This design was run with a modified .lib file in place of the original IHP SG13G2 PDK's. Gate delays, capacitances and power were changed (see the excerpt below), so these are not the results of the original IHP SG13G2. The PDK's .lef, .gds and wire RC files are unchanged.

$ cat config.mk
export PLATFORM = ihp-sg13g2
export DESIGN_NAME = iter_shifter_flat
export DESIGN_NICKNAME = d
export VERILOG_FILES = /design/src/rtl/iter_shifter_if.sv /design/src/rtl/iter_shifter.sv /design/src/flat_wrapper.sv
export SDC_FILE = /design/constraint.sdc
export NUM_CORES = 1
export LEC_CHECK = 0
export BUFFER_PORTS_ARGS = -buffer_cell sg13g2_buf_2
export CORE_MARGIN = 22
export CORE_UTILIZATION = 35
export CTS_CLUSTER_SIZE = 7
export DETAILED_ROUTE_END_ITERATION = 8
export GPL_ROUTABILITY_DRIVEN = 0
export GPL_TIMING_DRIVEN = 0
export HOLD_SLACK_MARGIN = 0.08
export LIB_FILES = /design/modified/sg13g2_stdcell_typ_1p20V_25C.lib
export PLACE_DENSITY = 0.6
export SLEW_MARGIN = 10
export SYNTH_ARGS = -nofsm -noshare
export SYNTH_HDL_FRONTEND = slang
export SYNTH_SLANG_ARGS = --single-unit
$ cat constraint.sdc
create_clock -name clk -period 1.85 [get_ports clk]
set_clock_uncertainty 0.2 [all_clocks]
set_input_delay 0.37 -clock clk [delete_from_list [all_inputs] [get_ports clk]]
set_output_delay 0.37 -clock clk [all_outputs]
set_load 0.03 [all_outputs]
$ cat src/rtl/iter_shifter_if.sv
// Request/response bundle between the execute-stage controller and iter_shifter.
interface iter_shifter_if #(
  parameter int WIDTH = 32,
  parameter int AMT_W = 5
);
  logic             start;
  logic [1:0]       mode;
  logic [WIDTH-1:0] x;
  logic [AMT_W-1:0] y;
  logic [WIDTH-1:0] result;
  logic             busy;
  logic             done;

  modport master (output start, mode, x, y, input result, busy, done);
  modport slave  (input start, mode, x, y, output result, busy, done);
endinterface

$ cat src/rtl/iter_shifter.sv
// Multi-cycle shifter: moves at most STEP bit positions per clock.
// Modes: 00 SLL, 01 SRL, 10 SRA, 11 ROL. Start/busy/done handshake.
module iter_shifter #(
  parameter int WIDTH = 32,
  parameter int AMT_W = 5,
  parameter int STEP  = 4
) (
  input  logic          clk,
  input  logic          clr,
  iter_shifter_if.slave bus
);
  localparam logic [1:0] S_IDLE  = 2'd0;
  localparam logic [1:0] S_SHIFT = 2'd1;
  localparam logic [1:0] S_DONE  = 2'd2;

  localparam logic [1:0] M_SLL = 2'b00;
  localparam logic [1:0] M_SRL = 2'b01;
  localparam logic [1:0] M_SRA = 2'b10;

  logic [1:0]       r_state;
  logic [WIDTH-1:0] r_work;
  logic [WIDTH-1:0] r_result;
  logic [AMT_W-1:0] r_rem;
  logic [1:0]       r_mode;

  logic [AMT_W-1:0] w_step;
  logic [WIDTH-1:0] w_shifted;

  // Per-clock step: min(STEP, remaining). The STEP branch is only taken
  // when STEP is representable in AMT_W bits, so the cast never truncates.
  always_comb begin
    w_step = r_rem;
    if (32'(r_rem) > STEP) w_step = AMT_W'(STEP);
  end

  // One step of the latched operation; amounts >= WIDTH accumulate
  // naturally (zeros, sign copies, or rotation mod WIDTH).
  always_comb begin
    w_shifted = r_work;
    case (r_mode)
      M_SLL:   w_shifted = r_work << w_step;
      M_SRL:   w_shifted = r_work >> w_step;
      M_SRA:   w_shifted = $signed(r_work) >>> w_step;
      default: w_shifted = (r_work << w_step) | (r_work >> (WIDTH - 32'(w_step)));
    endcase
  end

  // Control FSM plus working/remaining/result registers; clr aborts anything.
  always_ff @(posedge clk) begin
    if (clr) begin
      r_state  <= S_IDLE;
      r_work   <= '0;
      r_result <= '0;
      r_rem    <= '0;
      r_mode   <= '0;
    end else begin
      case (r_state)
        S_IDLE, S_DONE: begin
          if (bus.start) begin
            r_work <= bus.x;
            r_rem  <= bus.y;
            r_mode <= bus.mode;
            if (bus.y == '0) begin
              r_result <= bus.x;
              r_state  <= S_DONE;
            end else begin
              r_state  <= S_SHIFT;
            end
          end else begin
            r_state <= S_IDLE;
          end
        end
        S_SHIFT: begin
          r_work <= w_shifted;
          r_rem  <= r_rem - w_step;
          if (r_rem == w_step) begin
            r_result <= w_shifted;
            r_state  <= S_DONE;
          end
        end
        default: r_state <= S_IDLE;
      endcase
    end
  end

  assign bus.result = r_result;
  assign bus.busy   = (r_state == S_SHIFT);
  assign bus.done   = (r_state == S_DONE);
endmodule

$ cat src/flat_wrapper.sv
// flat-port wrapper written by rule: the top's interface ports become plain ports
module iter_shifter_flat 
#(
  parameter int WIDTH = 32,
  parameter int AMT_W = 5,
  parameter int STEP  = 4
)
  (clk, clr, bus_start, bus_mode, bus_x, bus_y, bus_result, bus_busy, bus_done);
  iter_shifter_if #(.WIDTH(WIDTH), .AMT_W(AMT_W)) bus_i ();
  input  logic clk;
  input  logic clr;
  input wire logic [$bits(bus_i.start)-1:0] bus_start;
  input wire logic [$bits(bus_i.mode)-1:0] bus_mode;
  input wire logic [$bits(bus_i.x)-1:0] bus_x;
  input wire logic [$bits(bus_i.y)-1:0] bus_y;
  output wire logic [$bits(bus_i.result)-1:0] bus_result;
  output wire logic [$bits(bus_i.busy)-1:0] bus_busy;
  output wire logic [$bits(bus_i.done)-1:0] bus_done;
  assign bus_i.start = bus_start;
  assign bus_i.mode = bus_mode;
  assign bus_i.x = bus_x;
  assign bus_i.y = bus_y;
  assign bus_result = bus_i.result;
  assign bus_busy = bus_i.busy;
  assign bus_done = bus_i.done;
  iter_shifter #(.WIDTH(WIDTH), .AMT_W(AMT_W), .STEP(STEP)) u_core (.clk(clk), .clr(clr), .bus(bus_i));
endmodule
$ cat ihp-sg13g2_excerpts/config.mk
# Some lines of ihp-sg13g2/config.mk
# A value set with ?= is a default, which the design's own settings replace.
export DONT_USE_CELLS += \
sg13g2_lgcp_1 \
sg13g2_sighold \
sg13g2_slgcp_1 \
sg13g2_dfrbp_2
export MIN_ROUTING_LAYER    ?= Metal2
export MAX_ROUTING_LAYER    ?= Metal5
$ cat ihp-sg13g2_excerpts/tech.lef
# Some lines of ihp-sg13g2/lef/sg13g2_tech.lef
LAYER Metal1
  TYPE ROUTING ;
  DIRECTION HORIZONTAL ;
  PITCH 0.42 ;
  WIDTH 0.16 ;
END Metal1
LAYER Metal2
  TYPE ROUTING ;
  DIRECTION VERTICAL ;
  PITCH 0.48 ;
  WIDTH 0.20 ;
END Metal2
LAYER Metal3
  TYPE ROUTING ;
  DIRECTION HORIZONTAL ;
  PITCH 0.42 ;
  WIDTH 0.20 ;
END Metal3
LAYER Metal4
  TYPE ROUTING ;
  DIRECTION VERTICAL ;
  PITCH 0.48 ;
  WIDTH 0.20 ;
END Metal4
LAYER Metal5
  TYPE ROUTING ;
  DIRECTION HORIZONTAL ;
  PITCH 0.42 ;
  WIDTH 0.20 ;
END Metal5
# Some lines of ihp-sg13g2/lef/sg13g2_stdcell.lef
SITE CoreSite
  CLASS CORE ;
  SIZE 0.48 BY 3.78 ;
END CoreSite
$ cat ihp-sg13g2_excerpts/setRC.tcl
# Some lines of ihp-sg13g2/setRC.tcl
# kohm/um and pF/um, for estimates until the routed wires are extracted.
set_layer_rc -layer Metal2 -resistance 2.53519E-03 -capacitance 1.69121E-04
set_layer_rc -layer Metal3 -resistance 1.54329E-03 -capacitance 1.82832E-04
set_layer_rc -layer Metal4 -resistance 6.31424E-04 -capacitance 1.66454E-04
set_layer_rc -layer Metal5 -resistance 6.84051E-04 -capacitance 8.57431E-05
set_wire_rc -signal -resistance 2.07259E-03 -capacitance 1.73072E-04
set_wire_rc -clock -resistance 2.48603E-03 -capacitance 1.44812E-04
$ cat ihp-sg13g2_excerpts/modified/cells.lib
/* modified .lib: these are not the original PDK's values */
/* An excerpt, not the whole library; the values are the modified ones that the flow read. Cells:
   for some kinds of gate, the type with the most total area after synthesis (run 1). It also covers
   part of the worst setup path after layout (run 1). Delay tables are given for some arcs of that
   path, cut to the rows and columns near its slews and loads. Of an arc's conditions, only those
   that set its delay on the path are kept. Further tables are examples, with their first few index
   points only. Other cells, attributes and tables are omitted. */
/* /design/modified/sg13g2_stdcell_typ_1p20V_25C.lib (modified) */
library (sg13g2_stdcell_typ_1p20V_25C) {
  delay_model : table_lookup;
  capacitive_load_unit (1,pf);
  leakage_power_unit : "1pW";
  time_unit : "1ns";
  voltage_unit : "1V";
  nom_voltage : 1.2;
  power_lut_template (POWER_7x7ds1) {
    variable_1 : input_transition_time;
    variable_2 : total_output_net_capacitance;
  }
  lu_table_template (TIMING_DELAY_7x7ds1) {
    variable_1 : input_net_transition;
    variable_2 : total_output_net_capacitance;
  }
  power_lut_template (passive_POWER_7x1ds1) {
    variable_1 : input_transition_time;
  }
  cell (sg13g2_a21oi_1) {
    area : 9.072;
    cell_leakage_power : 61.8176;
    pin (Y) {
      direction : "output";
      function : "!((A1*A2)+B1)";
      internal_power () {
        related_pin : "B1";
        rise_power (POWER_7x7ds1) {
          index_1 ("0.0186, 0.0966, 0.174");
          index_2 ("0.001, 0.0234");
          values ( \
            "0.00255754, 0.00306783", \
            "0.00248975, 0.00278401", \
            "0.00266538, 0.00269671" \
          );
        }
      }
    }
    pin (A1) {
      direction : "input";
      capacitance : 0.00319476;
    }
    pin (A2) {
      direction : "input";
      capacitance : 0.00323246;
    }
    pin (B1) {
      direction : "input";
      capacitance : 0.00305099;
    }
  }
  cell (sg13g2_a221oi_1) {
    area : 14.5152;
    pin (Y) {
      direction : "output";
      function : "!((A1*A2)+(B1*B2)+C1)";
      timing () {
        related_pin : "B2";
        timing_sense : negative_unate;
        timing_type : combinational;
        when : "(A1 * !A2 * B1 * !C1)";
        cell_rise (TIMING_DELAY_7x7ds1) {
          index_1 ("0.0186, 0.0966");
          index_2 ("0.001, 0.0234");
          values ( \
            "0.101969, 0.291555", \
            "0.129454, 0.320711" \
          );
        }
      }
    }
    pin (A1) {
      direction : "input";
      capacitance : 0.00314454;
    }
    pin (A2) {
      direction : "input";
      capacitance : 0.00318262;
    }
    pin (B1) {
      direction : "input";
      capacitance : 0.0031;
    }
    pin (B2) {
      direction : "input";
      capacitance : 0.00320183;
    }
    pin (C1) {
      direction : "input";
      capacitance : 0.00302725;
    }
  }
  cell (sg13g2_and2_1) {
    area : 9.072;
    cell_leakage_power : 127.977;
    pin (X) {
      direction : "output";
      function : "(A*B)";
      timing () {
        related_pin : "A";
        timing_sense : positive_unate;
        timing_type : combinational;
        cell_rise (TIMING_DELAY_7x7ds1) {
          index_1 ("0.0186, 0.0966");
          index_2 ("0.001, 0.0234");
          values ( \
            "0.0709383, 0.144538", \
            "0.105381, 0.180022" \
          );
        }
      }
    }
    pin (A) {
      direction : "input";
      capacitance : 0.00266969;
    }
    pin (B) {
      direction : "input";
      capacitance : 0.00266293;
    }
  }
  cell (sg13g2_buf_1) {
    area : 7.2576;
    cell_leakage_power : 81.6346;
    pin (X) {
      direction : "output";
      function : "A";
    }
    pin (A) {
      direction : "input";
      capacitance : 0.00239919;
    }
  }
  cell (sg13g2_buf_2) {
    area : 9.072;
    pin (X) {
      direction : "output";
      function : "A";
      timing () {
        related_pin : "A";
        timing_sense : positive_unate;
        timing_type : combinational;
        cell_fall (TIMING_DELAY_7x7ds1) {
          index_1 ("0.0186, 0.0966, 0.174");
          index_2 ("0.001, 0.0468");
          values ( \
            "0.0714258, 0.143405", \
            "0.113875, 0.187374", \
            "0.141783, 0.217511" \
          );
        }
      }
    }
    pin (A) {
      direction : "input";
      capacitance : 0.00277642;
    }
  }
  cell (sg13g2_buf_4) {
    area : 14.5152;
    pin (X) {
      direction : "output";
      function : "A";
      timing () {
        related_pin : "A";
        timing_sense : positive_unate;
        timing_type : combinational;
        cell_rise (TIMING_DELAY_7x7ds1) {
          index_1 ("0.0186, 0.0966");
          index_2 ("0.001, 0.0936");
          values ( \
            "0.0829094, 0.171372", \
            "0.131698, 0.221544" \
          );
        }
      }
    }
    pin (A) {
      direction : "input";
      capacitance : 0.00392428;
    }
  }
  cell (sg13g2_buf_8) {
    area : 23.5872;
    pin (X) {
      direction : "output";
      function : "A";
      timing () {
        related_pin : "A";
        timing_sense : positive_unate;
        timing_type : combinational;
        cell_rise (TIMING_DELAY_7x7ds1) {
          index_1 ("0.0186, 0.0966");
          index_2 ("0.001, 0.1872");
          values ( \
            "0.0653684, 0.150592", \
            "0.109604, 0.196203" \
          );
        }
      }
    }
    pin (A) {
      direction : "input";
      capacitance : 0.00907973;
    }
  }
  cell (sg13g2_dfrbpq_1) {
    area : 48.9888;
    cell_leakage_power : 219.522;
    pin (Q) {
      direction : "output";
      function : "IQ";
      timing () {
        related_pin : "CLK";
        timing_sense : non_unate;
        timing_type : rising_edge;
        cell_rise (TIMING_DELAY_7x7ds1) {
          index_1 ("0.0186, 0.0966");
          index_2 ("0.001, 0.0234");
          values ( \
            "0.14537, 0.206047", \
            "0.180311, 0.241523" \
          );
        }
      }
    }
    pin (CLK) {
      direction : "input";
      capacitance : 0.00387755;
      internal_power () {
        rise_power (passive_POWER_7x1ds1) {
          index_1 ("0.0186, 0.0966, 0.174");
          values ( \
            "0.0131457, 0.012686, 0.0127174" \
          );
        }
      }
    }
    pin (D) {
      direction : "input";
      capacitance : 0.00198747;
    }
    pin (RESET_B) {
      direction : "input";
      capacitance : 0.00712132;
    }
    ff (IQ,IQN) {
      clear : "RESET_B'";
      clocked_on : "CLK";
      next_state : "D";
    }
  }
  cell (sg13g2_inv_1) {
    area : 5.4432;
    cell_leakage_power : 48.5125;
    pin (Y) {
      direction : "output";
      function : "!(A)";
      timing () {
        related_pin : "A";
        timing_sense : negative_unate;
        timing_type : combinational;
        cell_rise (TIMING_DELAY_7x7ds1) {
          index_1 ("0.0186, 0.0966, 0.174");
          index_2 ("0.001, 0.0234, 0.039");
          values ( \
            "0.0178913, 0.0738603, 0.111479", \
            "0.0346551, 0.11082, 0.149938", \
            "0.0430296, 0.140096, 0.183776" \
          );
        }
      }
    }
    pin (A) {
      direction : "input";
      capacitance : 0.00286745;
    }
  }
  cell (sg13g2_mux4_1) {
    area : 38.1024;
    cell_leakage_power : 274.335;
    pin (X) {
      direction : "output";
      function : "(A0*(!S0*!S1))+(A1*(S0*!S1))+(A2*(!S0*S1))+(A3*(S0*S1))";
      timing () {
        related_pin : "A0";
        timing_sense : positive_unate;
        timing_type : combinational;
        cell_rise (TIMING_DELAY_7x7ds1) {
          index_1 ("0.0186, 0.0966");
          index_2 ("0.001, 0.0234, 0.039");
          values ( \
            "0.111369, 0.175912, 0.212335", \
            "0.138061, 0.202713, 0.23915" \
          );
        }
      }
      internal_power () {
        related_pin : "S1";
        rise_power (POWER_7x7ds1) {
          index_1 ("0.0186, 0.0966");
          index_2 ("0.001, 0.0234");
          values ( \
            "0.00706465, 0.00734889", \
            "0.00734338, 0.00768766" \
          );
        }
      }
    }
    pin (A0) {
      direction : "input";
      capacitance : 0.00292152;
    }
    pin (A1) {
      direction : "input";
      capacitance : 0.00289773;
    }
    pin (A2) {
      direction : "input";
      capacitance : 0.0029201;
    }
    pin (A3) {
      direction : "input";
      capacitance : 0.00298495;
    }
    pin (S0) {
      direction : "input";
      capacitance : 0.00866122;
    }
    pin (S1) {
      direction : "input";
      capacitance : 0.00526895;
    }
  }
  cell (sg13g2_nand2_1) {
    area : 7.2576;
    cell_leakage_power : 54.4346;
    pin (Y) {
      direction : "output";
      function : "!(A*B)";
      timing () {
        related_pin : "A";
        timing_sense : negative_unate;
        timing_type : combinational;
        cell_rise (TIMING_DELAY_7x7ds1) {
          index_1 ("0.0186, 0.0966, 0.174");
          index_2 ("0.001, 0.0234, 0.039");
          values ( \
            "0.0211277, 0.0807801, 0.120989", \
            "0.0406462, 0.120447, 0.162091", \
            "0.0503867, 0.151876, 0.198494" \
          );
        }
      }
    }
    pin (A) {
      direction : "input";
      capacitance : 0.00328996;
    }
    pin (B) {
      direction : "input";
      capacitance : 0.00339506;
    }
  }
  cell (sg13g2_nor2_1) {
    area : 7.2576;
    cell_leakage_power : 49.7541;
    pin (Y) {
      direction : "output";
      function : "!(A+B)";
    }
    pin (A) {
      direction : "input";
      capacitance : 0.00319271;
    }
    pin (B) {
      direction : "input";
      capacitance : 0.00306501;
    }
  }
  cell (sg13g2_nor2_2) {
    area : 10.8864;
    pin (Y) {
      direction : "output";
      function : "!(A+B)";
      timing () {
        related_pin : "B";
        timing_sense : negative_unate;
        timing_type : combinational;
        cell_fall (TIMING_DELAY_7x7ds1) {
          index_1 ("0.0186, 0.0966, 0.174");
          index_2 ("0.001, 0.0234, 0.039");
          values ( \
            "0.0177814, 0.0428494, 0.0585494", \
            "0.03477, 0.0783448, 0.098496", \
            "0.0437236, 0.101578, 0.127354" \
          );
        }
      }
    }
    pin (A) {
      direction : "input";
      capacitance : 0.00609349;
    }
    pin (B) {
      direction : "input";
      capacitance : 0.00588454;
    }
  }
  cell (sg13g2_o21ai_1) {
    area : 9.072;
    cell_leakage_power : 93.7136;
    pin (Y) {
      direction : "output";
      function : "!((A1+A2)*B1)";
      timing () {
        related_pin : "A1";
        timing_sense : negative_unate;
        timing_type : combinational;
        cell_rise (TIMING_DELAY_7x7ds1) {
          index_1 ("0.0186, 0.0966, 0.174");
          index_2 ("0.001, 0.0234, 0.039");
          values ( \
            "0.0554784, 0.18561, 0.274717", \
            "0.0791391, 0.212507, 0.301848", \
            "0.0945237, 0.235525, 0.325193" \
          );
        }
      }
    }
    pin (A1) {
      direction : "input";
      capacitance : 0.0032704;
    }
    pin (A2) {
      direction : "input";
      capacitance : 0.00324038;
    }
    pin (B1) {
      direction : "input";
      capacitance : 0.00311334;
    }
  }
  cell (sg13g2_or2_1) {
    area : 9.072;
    cell_leakage_power : 49.4048;
    pin (X) {
      direction : "output";
      function : "(A+B)";
      timing () {
        related_pin : "A";
        timing_sense : positive_unate;
        timing_type : combinational;
        cell_rise (TIMING_DELAY_7x7ds1) {
          index_1 ("0.0186, 0.0966");
          index_2 ("0.001, 0.0234, 0.039");
          values ( \
            "0.037202, 0.0807451, 0.109411", \
            "0.0617301, 0.105618, 0.134319" \
          );
        }
      }
    }
    pin (A) {
      direction : "input";
      capacitance : 0.00249344;
    }
    pin (B) {
      direction : "input";
      capacitance : 0.00232009;
    }
  }
  cell (sg13g2_tiehi) {
    area : 7.2576;
    cell_leakage_power : 54.5821;
    pin (L_HI) {
      direction : "output";
      function : "1";
    }
  }
  cell (sg13g2_xnor2_1) {
    area : 14.5152;
    cell_leakage_power : 101.279;
    pin (Y) {
      direction : "output";
      function : "!(A^B)";
      timing () {
        related_pin : "A";
        timing_sense : non_unate;
        timing_type : combinational;
        cell_rise (TIMING_DELAY_7x7ds1) {
          index_1 ("0.0186, 0.0966");
          index_2 ("0.001, 0.0234");
          values ( \
            "0.0538521, 0.184551", \
            "0.0811184, 0.216397" \
          );
        }
      }
    }
    pin (A) {
      direction : "input";
      capacitance : 0.00545314;
    }
    pin (B) {
      direction : "input";
      capacitance : 0.00493566;
    }
  }
}
(results with the modified .lib)
# ---- Cells and area after synthesis (run 1), for the excerpt's cell types
# lib_cell n total_area_um2
set synth_cells_by_type {}
lappend synth_cells_by_type {dfrbpq_1 73 3576.2}
lappend synth_cells_by_type {mux4_1 44 1676.5}
lappend synth_cells_by_type {a21oi_1 84 762.0}
lappend synth_cells_by_type {nand2_1 94 682.2}
lappend synth_cells_by_type {o21ai_1 75 680.4}
lappend synth_cells_by_type {a221oi_1 31 450.0}
lappend synth_cells_by_type {buf_1 59 428.2}
lappend synth_cells_by_type {buf_8 12 283.0}
lappend synth_cells_by_type {buf_2 19 172.4}
lappend synth_cells_by_type {nor2_1 23 166.9}
lappend synth_cells_by_type {buf_4 9 130.6}
lappend synth_cells_by_type {inv_1 13 70.8}
lappend synth_cells_by_type {xnor2_1 2 29.0}
lappend synth_cells_by_type {and2_1 3 27.2}
lappend synth_cells_by_type {or2_1 3 27.2}
lappend synth_cells_by_type {nor2_2 1 10.9}
lappend synth_cells_by_type {tiehi 1 7.3}
lappend synth_cells_by_type {{other types (17)} 171 2229.6}
lappend synth_cells_by_type {{all cells} 717 11410.5}

# ---- Cell delays on the worst setup path of the routed design (run 1)
# With extracted wires. A load is pins plus wire; the timer also models wire resistance, so a delay can differ from the table's value at that load.
dict set report layout_launch {
  path_kind {register -> register}
  launch_clk_at_ns 0.3638
}
# lib_cell arc edges input_wire_delay_ns in_slew_ns load_cap_pF cell_delay_ns
set layout_path_arcs {}
lappend layout_path_arcs {dfrbpq_1 CLK->Q rise->rise 0.0000 0.0357 0.0196 0.2033}
lappend layout_path_arcs {buf_8 A->X rise->rise 0.0003 0.0810 0.0158 0.1076}
lappend layout_path_arcs {buf_4 A->X rise->rise 0.0001 0.0283 0.0369 0.1232}
lappend layout_path_arcs {xnor2_1 A->Y rise->rise 0.0000 0.0606 0.0132 0.1411}
lappend layout_path_arcs {buf_1 A->X rise->rise 0.0002 0.1372 0.0169 0.1650}
lappend layout_path_arcs {nor2_2 B->Y rise->fall 0.0003 0.0915 0.0353 0.0906}
lappend layout_path_arcs {buf_2 A->X fall->fall 0.0010 0.0660 0.0187 0.1254}
lappend layout_path_arcs {buf_2 A->X fall->fall 0.0002 0.0486 0.0428 0.1532}
lappend layout_path_arcs {a221oi_1 B2->Y fall->rise 0.0001 0.0913 0.0173 0.2666}
lappend layout_path_arcs {a21oi_1 A2->Y rise->fall 0.0003 0.2596 0.0048 0.1217}
dict set report layout_path_end {
  arrival_ns 1.8640
  t_required_ns 1.8984
  setup_slack_ns 0.0344
}

(results with the modified .lib)
==> metrics.md, run 1 <==
| Metric | Value |
|---|---|
| Final wirelength | 34400 um |
| Sequential area share after synthesis | 31.3% |
| Flops & latches, synth | 73 |
| GR Util Metal2 | 21.3% |
| YS warnings | 1 |
| Synthesized area | 11400 um^2 |
| Outcome | finished, violations left |
| Grt total ovfl | 0 |
| Final worst-path cycle share | 98.1% |
| Max_cap viols | 0 |
| Metal3 WL post-DR | 15500 um |
| Worst r2r dst | u_core.r_work[23]$_SDFFE_PP0P_ |
| Maximum fanout along the worst path | 8 |
| Cell with the most instances after synthesis | nand2_1 |
| Crit Path Category | reg2reg |
| Lkg Pwr | 1020 nW |
| DRT iter0 DRCs | 543 |
| Metal4 wire length | 2270 um |
| Crit path max-delay cell type | a221oi_1 |
| CP Cell Sequence | buf_8 -> buf_4 -> xnor2_1 -> buf_1 -> nor2_2 -> buf_2 -> buf_2 -> a221oi_1 -> a21oi_1 |
| Share of post-route cells with drive strength above 1 | 18.5% |
| Slew Viols, Final | 0 |
| Post-synth top cells | nand2_1 (94), a21oi_1 (84), o21ai_1 (75), dfrbpq_1 (73), buf_1 (59) |
| Synth area leaders | dfrbpq_1 (31%), mux4_1 (15%), mux2_1 (8.3%) |
| Avg Cell Area, Syn | 15.9 um^2 |
| Final ANT Viol Nets | 0 |
| Min Tclk post-route | 1.82 ns |
| Largest stage delay on the critical path | 0.27 ns |
| Min-Delay Path Class | reg2reg |
| Synthesized instance count | 717 |
| Worst slew margin | 86.0% |
| Largest family of logic cells by synthesized area | multiplexers |
| Post-synth top flop | dfrbpq_1 |
| Routed length per instance | 33.3 um |
| Pins over their fanout limit | 1 |
| Finished Cell Area | 15300 um^2 |
| Arr. time, crit path | 1.86 ns |
| Reg2reg path depth | 9 |
| Critical Path End Type | register |
| Simple-Gate Fraction of Synth Area | 14.4% |
| Worst r2r src | u_core.r_mode[0]$_SDFFE_PP0P_ |
| Failing checks | fanout limit |
| Via/cell ratio | 6.47 |
| Clock Latency Late Sink | 0.38 ns |
| H-tree Lvls | 4 |
| Most used routing layer in global routing | Metal2 |
| CTS root buf | buf_8 |
| Dpl ws | -0.583 ns |
| Maximum vdd drop | 30800 uV |
| Number of port buffers | 74 |
| Power per cell area | 454 nW/um^2 |
| Yosys top cell area share | 31.3% |
| Setup Viol. Count Final | 0 |
| WP buf/inv | 5 |
| Metal2 WL | 16600 um |
| Fmax | 551 MHz |
| Setup crit start kind | register |
| Die Span Y | 225 um |
| Largest area contributor in the netlist | dfrbpq_1 |
| Vias in the first global route | 6803 |
| Hold path depth | 2 |
| CORE AREA | 32100 um^2 |
| Top Family by Delay on Critical Path | buffers and inverters |
| GRT Resource Usage Total | 9.01% |
| Library cells used by synthesis | 34 |
| Final HPWL DP | 27300 um |
| Row count | 47 |
| Die Wd | 225 um |
| Residual DRC | 0 |
| Hold path endpoint | u_core.bus.result[30]$_SDFFE_PP0P_ |
| 1st-pass router iterations | 5 |
| Sink Count | 73 |
| Num CTS Buffers | 17 |
| Post-synthesis mux area share | 23.0% |
| GR Metal3 Demand/Resource | 14.7% |
| Compound-Gate Fraction of Synth Area | 20.8% |
| Most common cell on crit path | buf_2 |
| Fin worst setup slack | 0.0344 ns |
| Worst-Margin Slew | 0.352 ns |
| Initial core utilization | 35.6% |
| Net count, final | 1070 |
| Largest net degree at the start of global routing | 17 |
| Required time of the critical path | 1.90 ns |
| Min-Delay Startpoint | u_core.bus.result[30]$_SDFFE_PP0P_ |
| # diodes | 0 |
| Initial antenna violation count | 0 |
| Tap cells | 0 |
| Post-Layout Cell Count | 1033 |
| Grt Metal4 use | 0.861% |
| Area delta synth->final | 33.9% |
| Final Hold Fails | 0 |
| CP Depth | 9 |
| Boundary pin count | 76 |
| First-pass GRT wire length | 51300 um |
| DIE AREA | 50400 um^2 |
| CTS tree | built |
| R2r setup slk | 0.03 ns |
| Clk slew on worst S/H paths | 0.04 ns |
| Longest Clk Path Bufs | 2 |
| DR vias | 6684 |
| Placed cells | 953 |
| Xor/xnor share of the synthesized area | 0.382% |
| DP Area | 13300 um^2 |
[worst max path at each step]
stage | startpoint | to | slack (ns)
2_1_floorplan | bus_y[1] | u_core.bus.result[28]$_SDFFE_PP0P_ | 0.31
3_3_place_gp | u_core.r_state[0]$_SDFFE_PP0P_ | bus_busy | -0.11
3_5_place_dp | u_core.r_rem[1]$_SDFFE_PP0P_ | u_core.bus.result[23]$_SDFFE_PP0P_ | -0.58
4_1_cts | u_core.r_mode[0]$_SDFFE_PP0P_ | u_core.bus.result[0]$_SDFFE_PP0P_ | 0.004
5_1_grt | u_core.r_mode[0]$_SDFFE_PP0P_ | u_core.bus.result[24]$_SDFFE_PP0P_ | -0.004
6_report | u_core.r_mode[0]$_SDFFE_PP0P_ | u_core.r_work[23]$_SDFFE_PP0P_ | 0.03
[stage by stage]
stage	power (mW)	TNS (ns)	hold slack (ns)	utilization (%)
2_1_floorplan	3.84	0	0.0874	-
3_3_place_gp	4.23	-1.89	0.0814	39.3
5_1_grt	7.16	-0.00438	0.103	47.6
3_5_place_dp	4.34	-25.04	0.0750	41.3
4_1_cts	6.91	0	0.0843	47.0
6_report	6.93	0	0.0845	47.6
[worst register-to-register path: stages (launching register included)]
cell      delay, ns
dfrbpq_1       0.20
buf_8          0.11
buf_4          0.12
xnor2_1        0.14
buf_1          0.17
nor2_2         0.09
buf_2          0.13
buf_2          0.15
a221oi_1       0.27
a21oi_1        0.12
[cells in the final DEF, fill, tap and decap left out, types with 2 or more instances in the layout]
| cell type | Yosys | final |
|---|---|---|
| a21o_1 | 30 | 29 |
| a21oi_1 | 84 | 84 |
| a21oi_2 | 2 | 2 |
| a221oi_1 | 31 | 31 |
| a22oi_1 | 7 | 7 |
| and2_1 | 3 | 3 |
| and3_1 | 2 | 2 |
| buf_1 | 59 | 130 |
| buf_16 | 1 | 18 |
| buf_2 | 19 | 102 |
| buf_4 | 9 | 28 |
| buf_8 | 12 | 29 |
| dfrbpq_1 | 73 | 69 |
| dfrbpq_2 | 0 | 4 |
| dlygate4sd3_1 | 0 | 37 |
| inv_1 | 13 | 13 |
| mux2_1 | 52 | 52 |
| mux4_1 | 44 | 44 |
| nand2_1 | 94 | 94 |
| nand2b_1 | 14 | 13 |
| nand3_1 | 37 | 37 |
| nand4_1 | 6 | 6 |
| nor2_1 | 23 | 22 |
| nor2_2 | 1 | 2 |
| nor2b_1 | 5 | 5 |
| nor3_1 | 7 | 7 |
| o21ai_1 | 75 | 75 |
| or2_1 | 3 | 3 |
| or3_1 | 2 | 2 |
| tiehi | 1 | 73 |
| xnor2_1 | 2 | 2 |
[timing repair]
item,4_1_cts,5_1_grt
endpoints found under the hold margin,57,0
setup buffers,8,13
setup endpoints to repair,67,66
hold buffers,37,0
resized for setup,67,26
pin swaps,8,11
[power breakdown]
| part | internal [mW] | switching, mW | total [mW] |
|---|---|---|---|
| Sequential | 2.76 | 0.0431 | 2.80 |
| Combinational | 0.805 | 0.901 | 1.71 |
| Clock | 1.76 | 0.663 | 2.42 |
[layout make-up]
class                      instances  area, um^2
buffer                            98        1090
multi-input combinational        528        6690
clock buffer                      24         851
sequential                        73        3580
timing repair buffer             222        2440
inverter                          15        88.9
tie                               73         530
fill                            1902       16800
[cells by family (layout without fill, tap and decap cells)]
kind of cell    after synthesis  after routing
flops                        73             73
mux                          96             96
simple gates                200            200
buf+inv                     115            359
compound gates              229            229
xor+xnor                      3              3
other cells                   1             73
[registers in the layout, indices dropped and copies added, names as in the netlist]
name / flops
u_core.r_mode: 2
u_core.r_state: 2
u_core.r_rem: 5
u_core.bus.result: 32
u_core.r_work: 32
[per-layer routing]
metal / part of all wire (%) / vias up
Metal5: 0.035 / -
Metal1: - / 3278
Metal3: 45 / 288
Metal2: 48 / 3112
Metal4: 6.6 / 6
(Power assumes the default switching activity.)
==> run 2, diff against run 1 <==
--- a/config.mk
+++ b/config.mk
@@ -12,7 +12,7 @@
 export DETAILED_ROUTE_END_ITERATION = 8
 export GPL_ROUTABILITY_DRIVEN = 0
 export GPL_TIMING_DRIVEN = 0
-export HOLD_SLACK_MARGIN = 0.08
+export HOLD_SLACK_MARGIN = 0.15
 export LIB_FILES = /design/modified/sg13g2_stdcell_typ_1p20V_25C.lib
 export PLACE_DENSITY = 0.6
 export SLEW_MARGIN = 10
(results with the modified .lib)
==> run 2 against run 1 <==
The run still ends with fanout limit unresolved. Worst hold slack gained 0.063 ns. Final cell count is 1.1% higher. Setup slack improved by 0.015 ns. Maximum frequency grew 0.85%. Global-route usage hardly changed. Non-clock buffer count increased by 11. Sequential share of layout area is 0.29 points lower. Critical path type unchanged. Critical endpoint unchanged. Largest power group unchanged.
==> metrics.md, run 2 (synthesized netlist as in run 1, its figures left out) <==
| Metric | Value |
|---|---|
| Num CTS Buffers | 17 (unchanged) |
| Final wirelength | 34500 um (+0.30%) |
| Comb pwr share | 24.9% (+0.3 points) |
| CTS root buf | buf_8 |
| 1st-pass router iterations | 5 (unchanged) |
| Area delta synth->final | 35.6% |
| Via/cell ratio | 6.47 (about the same) |
| GRT Resource Usage Total | 9.06% (+0.048 points) |
| DIE AREA | 50400 um^2 (unchanged) |
| Worst-Margin Slew | 0.350 ns (-0.00208 ns) |
| First-pass GRT wire length | 51600 um (+0.69%) |
| Internal cell power | 5.34 mW (+0.41%) |
| H-tree Lvls | 4 (unchanged) |
| Register area | 3580 um^2 (unchanged) |
| Row count | 47 (unchanged) |
| CORE AREA | 32100 um^2 (unchanged) |
| Crit Path Category | reg2reg |
| Reg power frac | 40.2% (-0.2 points) |
| Largest net degree at the start of global routing | 17 (unchanged) |
| Metal3 WL post-DR | 15600 um (+0.28%) |
| Grt total ovfl | 0 (unchanged) |
| Dpl ws | -0.583 ns (unchanged) |
| Worst slew margin | 86.1% (about the same) |
| Max_cap viols | 0 (unchanged) |
| Failing checks | fanout limit |
| Slew Viols, Final | 0 (unchanged) |
| Power per cell area | 450 nW/um^2 (-0.90%) |
| Setup crit start kind | register |
| Initial core utilization | 35.6% (unchanged) |
| Tap cells | 0 (unchanged) |
| Die Span Y | 225 um (unchanged) |
| Arr. time, crit path | 1.85 ns (about the same) |
| Final ANT Viol Nets | 0 (unchanged) |
| DR vias | 6750 (+0.99%) |
| Metal2 WL | 16500 um (-0.42%) |
| Clk slew on worst S/H paths | 0.04 ns (about the same) |
| CTS tree | built |
| Number of port buffers | 74 (unchanged) |
| NetSw | 1.61 mW (+0.12%) |
| DRT iter0 DRCs | 501 (-7.7%) |
| Residual DRC | 0 (unchanged) |
| Setup TNS | 0 ns (unchanged) |
| Placed cells | 953 (unchanged) |
| Final worst-path cycle share | 97.3% (-0.82 points) |
| Routed length per instance | 33.1 um (-0.76%) |
| Maximum fanout along the worst path | 8 (unchanged) |
| Pins over their fanout limit | 1 (unchanged) |
| Commonest non-fill, non-tap cell in the layout | buf_1 |
| Most frequent cells in the layout | buf_1 (128), buf_2 (103), nand2_1 (94), a21oi_1 (84), o21ai_1 (75) |
| Clock Latency Late Sink | 0.38 ns (about the same) |
| WHS | 0.148 ns (+0.0631 ns) |
| Sw frac | 23.1% (-0.051 points) |
| Lkg Pwr | 1010 nW (-0.85%) |
| Outcome | finished, violations left |
| Boundary pin count | 76 (unchanged) |
| Final Hold Fails | 0 (unchanged) |
| Final core utilization | 48.2% (+0.60 points) |
| Die Wd | 225 um (unchanged) |
| Finished Cell Area | 15500 um^2 (+1.3%) |
| Fmax | 555 MHz (+0.85%) |
| Setup Viol. Count Final | 0 (unchanged) |
| DP Area | 13300 um^2 (unchanged) |
| Fin worst setup slack | 0.0497 ns (+0.0152 ns) |
| Min Tclk post-route | 1.80 ns (-0.0152 ns) |
| Sink Count | 73 (unchanged) |
| Clock power share | 34.9% (about the same) |
| Fillers | 1896 (-0.32%) |
| Share of post-route cells with drive strength above 1 | 18.3% (-0.19 points) |
| Vias in the first global route | 6860 (+0.84%) |
| Min-Delay Path Class | reg2reg |
| Initial antenna violation count | 0 (unchanged) |
| Multi-input gate area | 6690 um^2 (unchanged) |
| Metal4 wire length | 2320 um (+2.1%) |
| Post-Layout Cell Count | 1044 (+1.1%) |
| Required time of the critical path | 1.90 ns (about the same) |
| Net count, final | 1081 (+1.0%) |
| Final HPWL DP | 27300 um (unchanged) |
| Critical Path End Type | register |
| Longest Clk Path Bufs | 2 (unchanged) |
| Maximum vdd drop | 30900 uV (+0.28%) |
| # diodes | 0 (unchanged) |
| Total power | 6.95 mW (+0.34%) |
[run 2: changes by cell type in the layout (fill, tap and decap cells not counted), sizes merged]
| cell | before | now |
|---|---|---|
| dlygate4sd3 | 37 | 50 |
| buf | 307 | 305 |
[run 2: metal layers]
metal   vias up  track usage [%]  share of wire, %
Metal5        -                0              0.28
Metal4       17            0.861               6.7
Metal3      276             14.8                45
Metal2     3158             21.4                48
Metal1     3299                -                 -
[run 2: repair_timing]
| item | CTS | global route |
|---|---|---|
| gates cloned | 0 | 0 |
| setup endpoints to repair | 67 | 66 |
| pin swaps | 8 | 10 |
| resized for setup | 67 | 25 |
| setup buffers | 8 | 11 |
| hold endpoints to repair | 69 | 0 |
| hold buffers | 50 | 0 |
[run 2: layout make-up]
| class | instances | share of cell area (%) |
|---|---|---|
| timing repair buffer | 233 | 17.0 |
| tie | 73 | 3.43 |
| sequential | 73 | 23.2 |
| inverter | 15 | 0.575 |
| clock buffer | 24 | 5.50 |
| multi-input combinational | 528 | 43.3 |
| buffer | 98 | 7.04 |
[run 2: critical path, stage by stage, from the launching register on]
cell,delay [ns]
dfrbpq_1,0.20
buf_8,0.11
buf_4,0.12
xnor2_1,0.14
buf_1,0.16
nor2_2,0.09
buf_2,0.13
buf_2,0.15
a221oi_1,0.26
a21oi_1,0.12
[run 2: power groups by stage]
stage	logic (mW)	clock network, mW	registers, mW
floorplan	0.973	0	2.86
global placement	1.41	0	2.82
detailed placement	1.52	0	2.83
CTS	1.68	2.46	2.80
global route	1.85	2.53	2.81
finish	1.73	2.42	2.80
[run 2: worst paths after layout]
path	start	end	slack, ns	cells after the start
hold / removal	u_core.bus.result[14]$_SDFFE_PP0P_	u_core.bus.result[14]$_SDFFE_PP0P_	0.15	3
hold reg to reg	u_core.bus.result[14]$_SDFFE_PP0P_	u_core.bus.result[14]$_SDFFE_PP0P_	0.15	3
setup reg to reg	u_core.r_mode[0]$_SDFFE_PP0P_	u_core.r_work[23]$_SDFFE_PP0P_	0.05	9
setup / recovery	u_core.r_mode[0]$_SDFFE_PP0P_	u_core.r_work[23]$_SDFFE_PP0P_	0.05	9
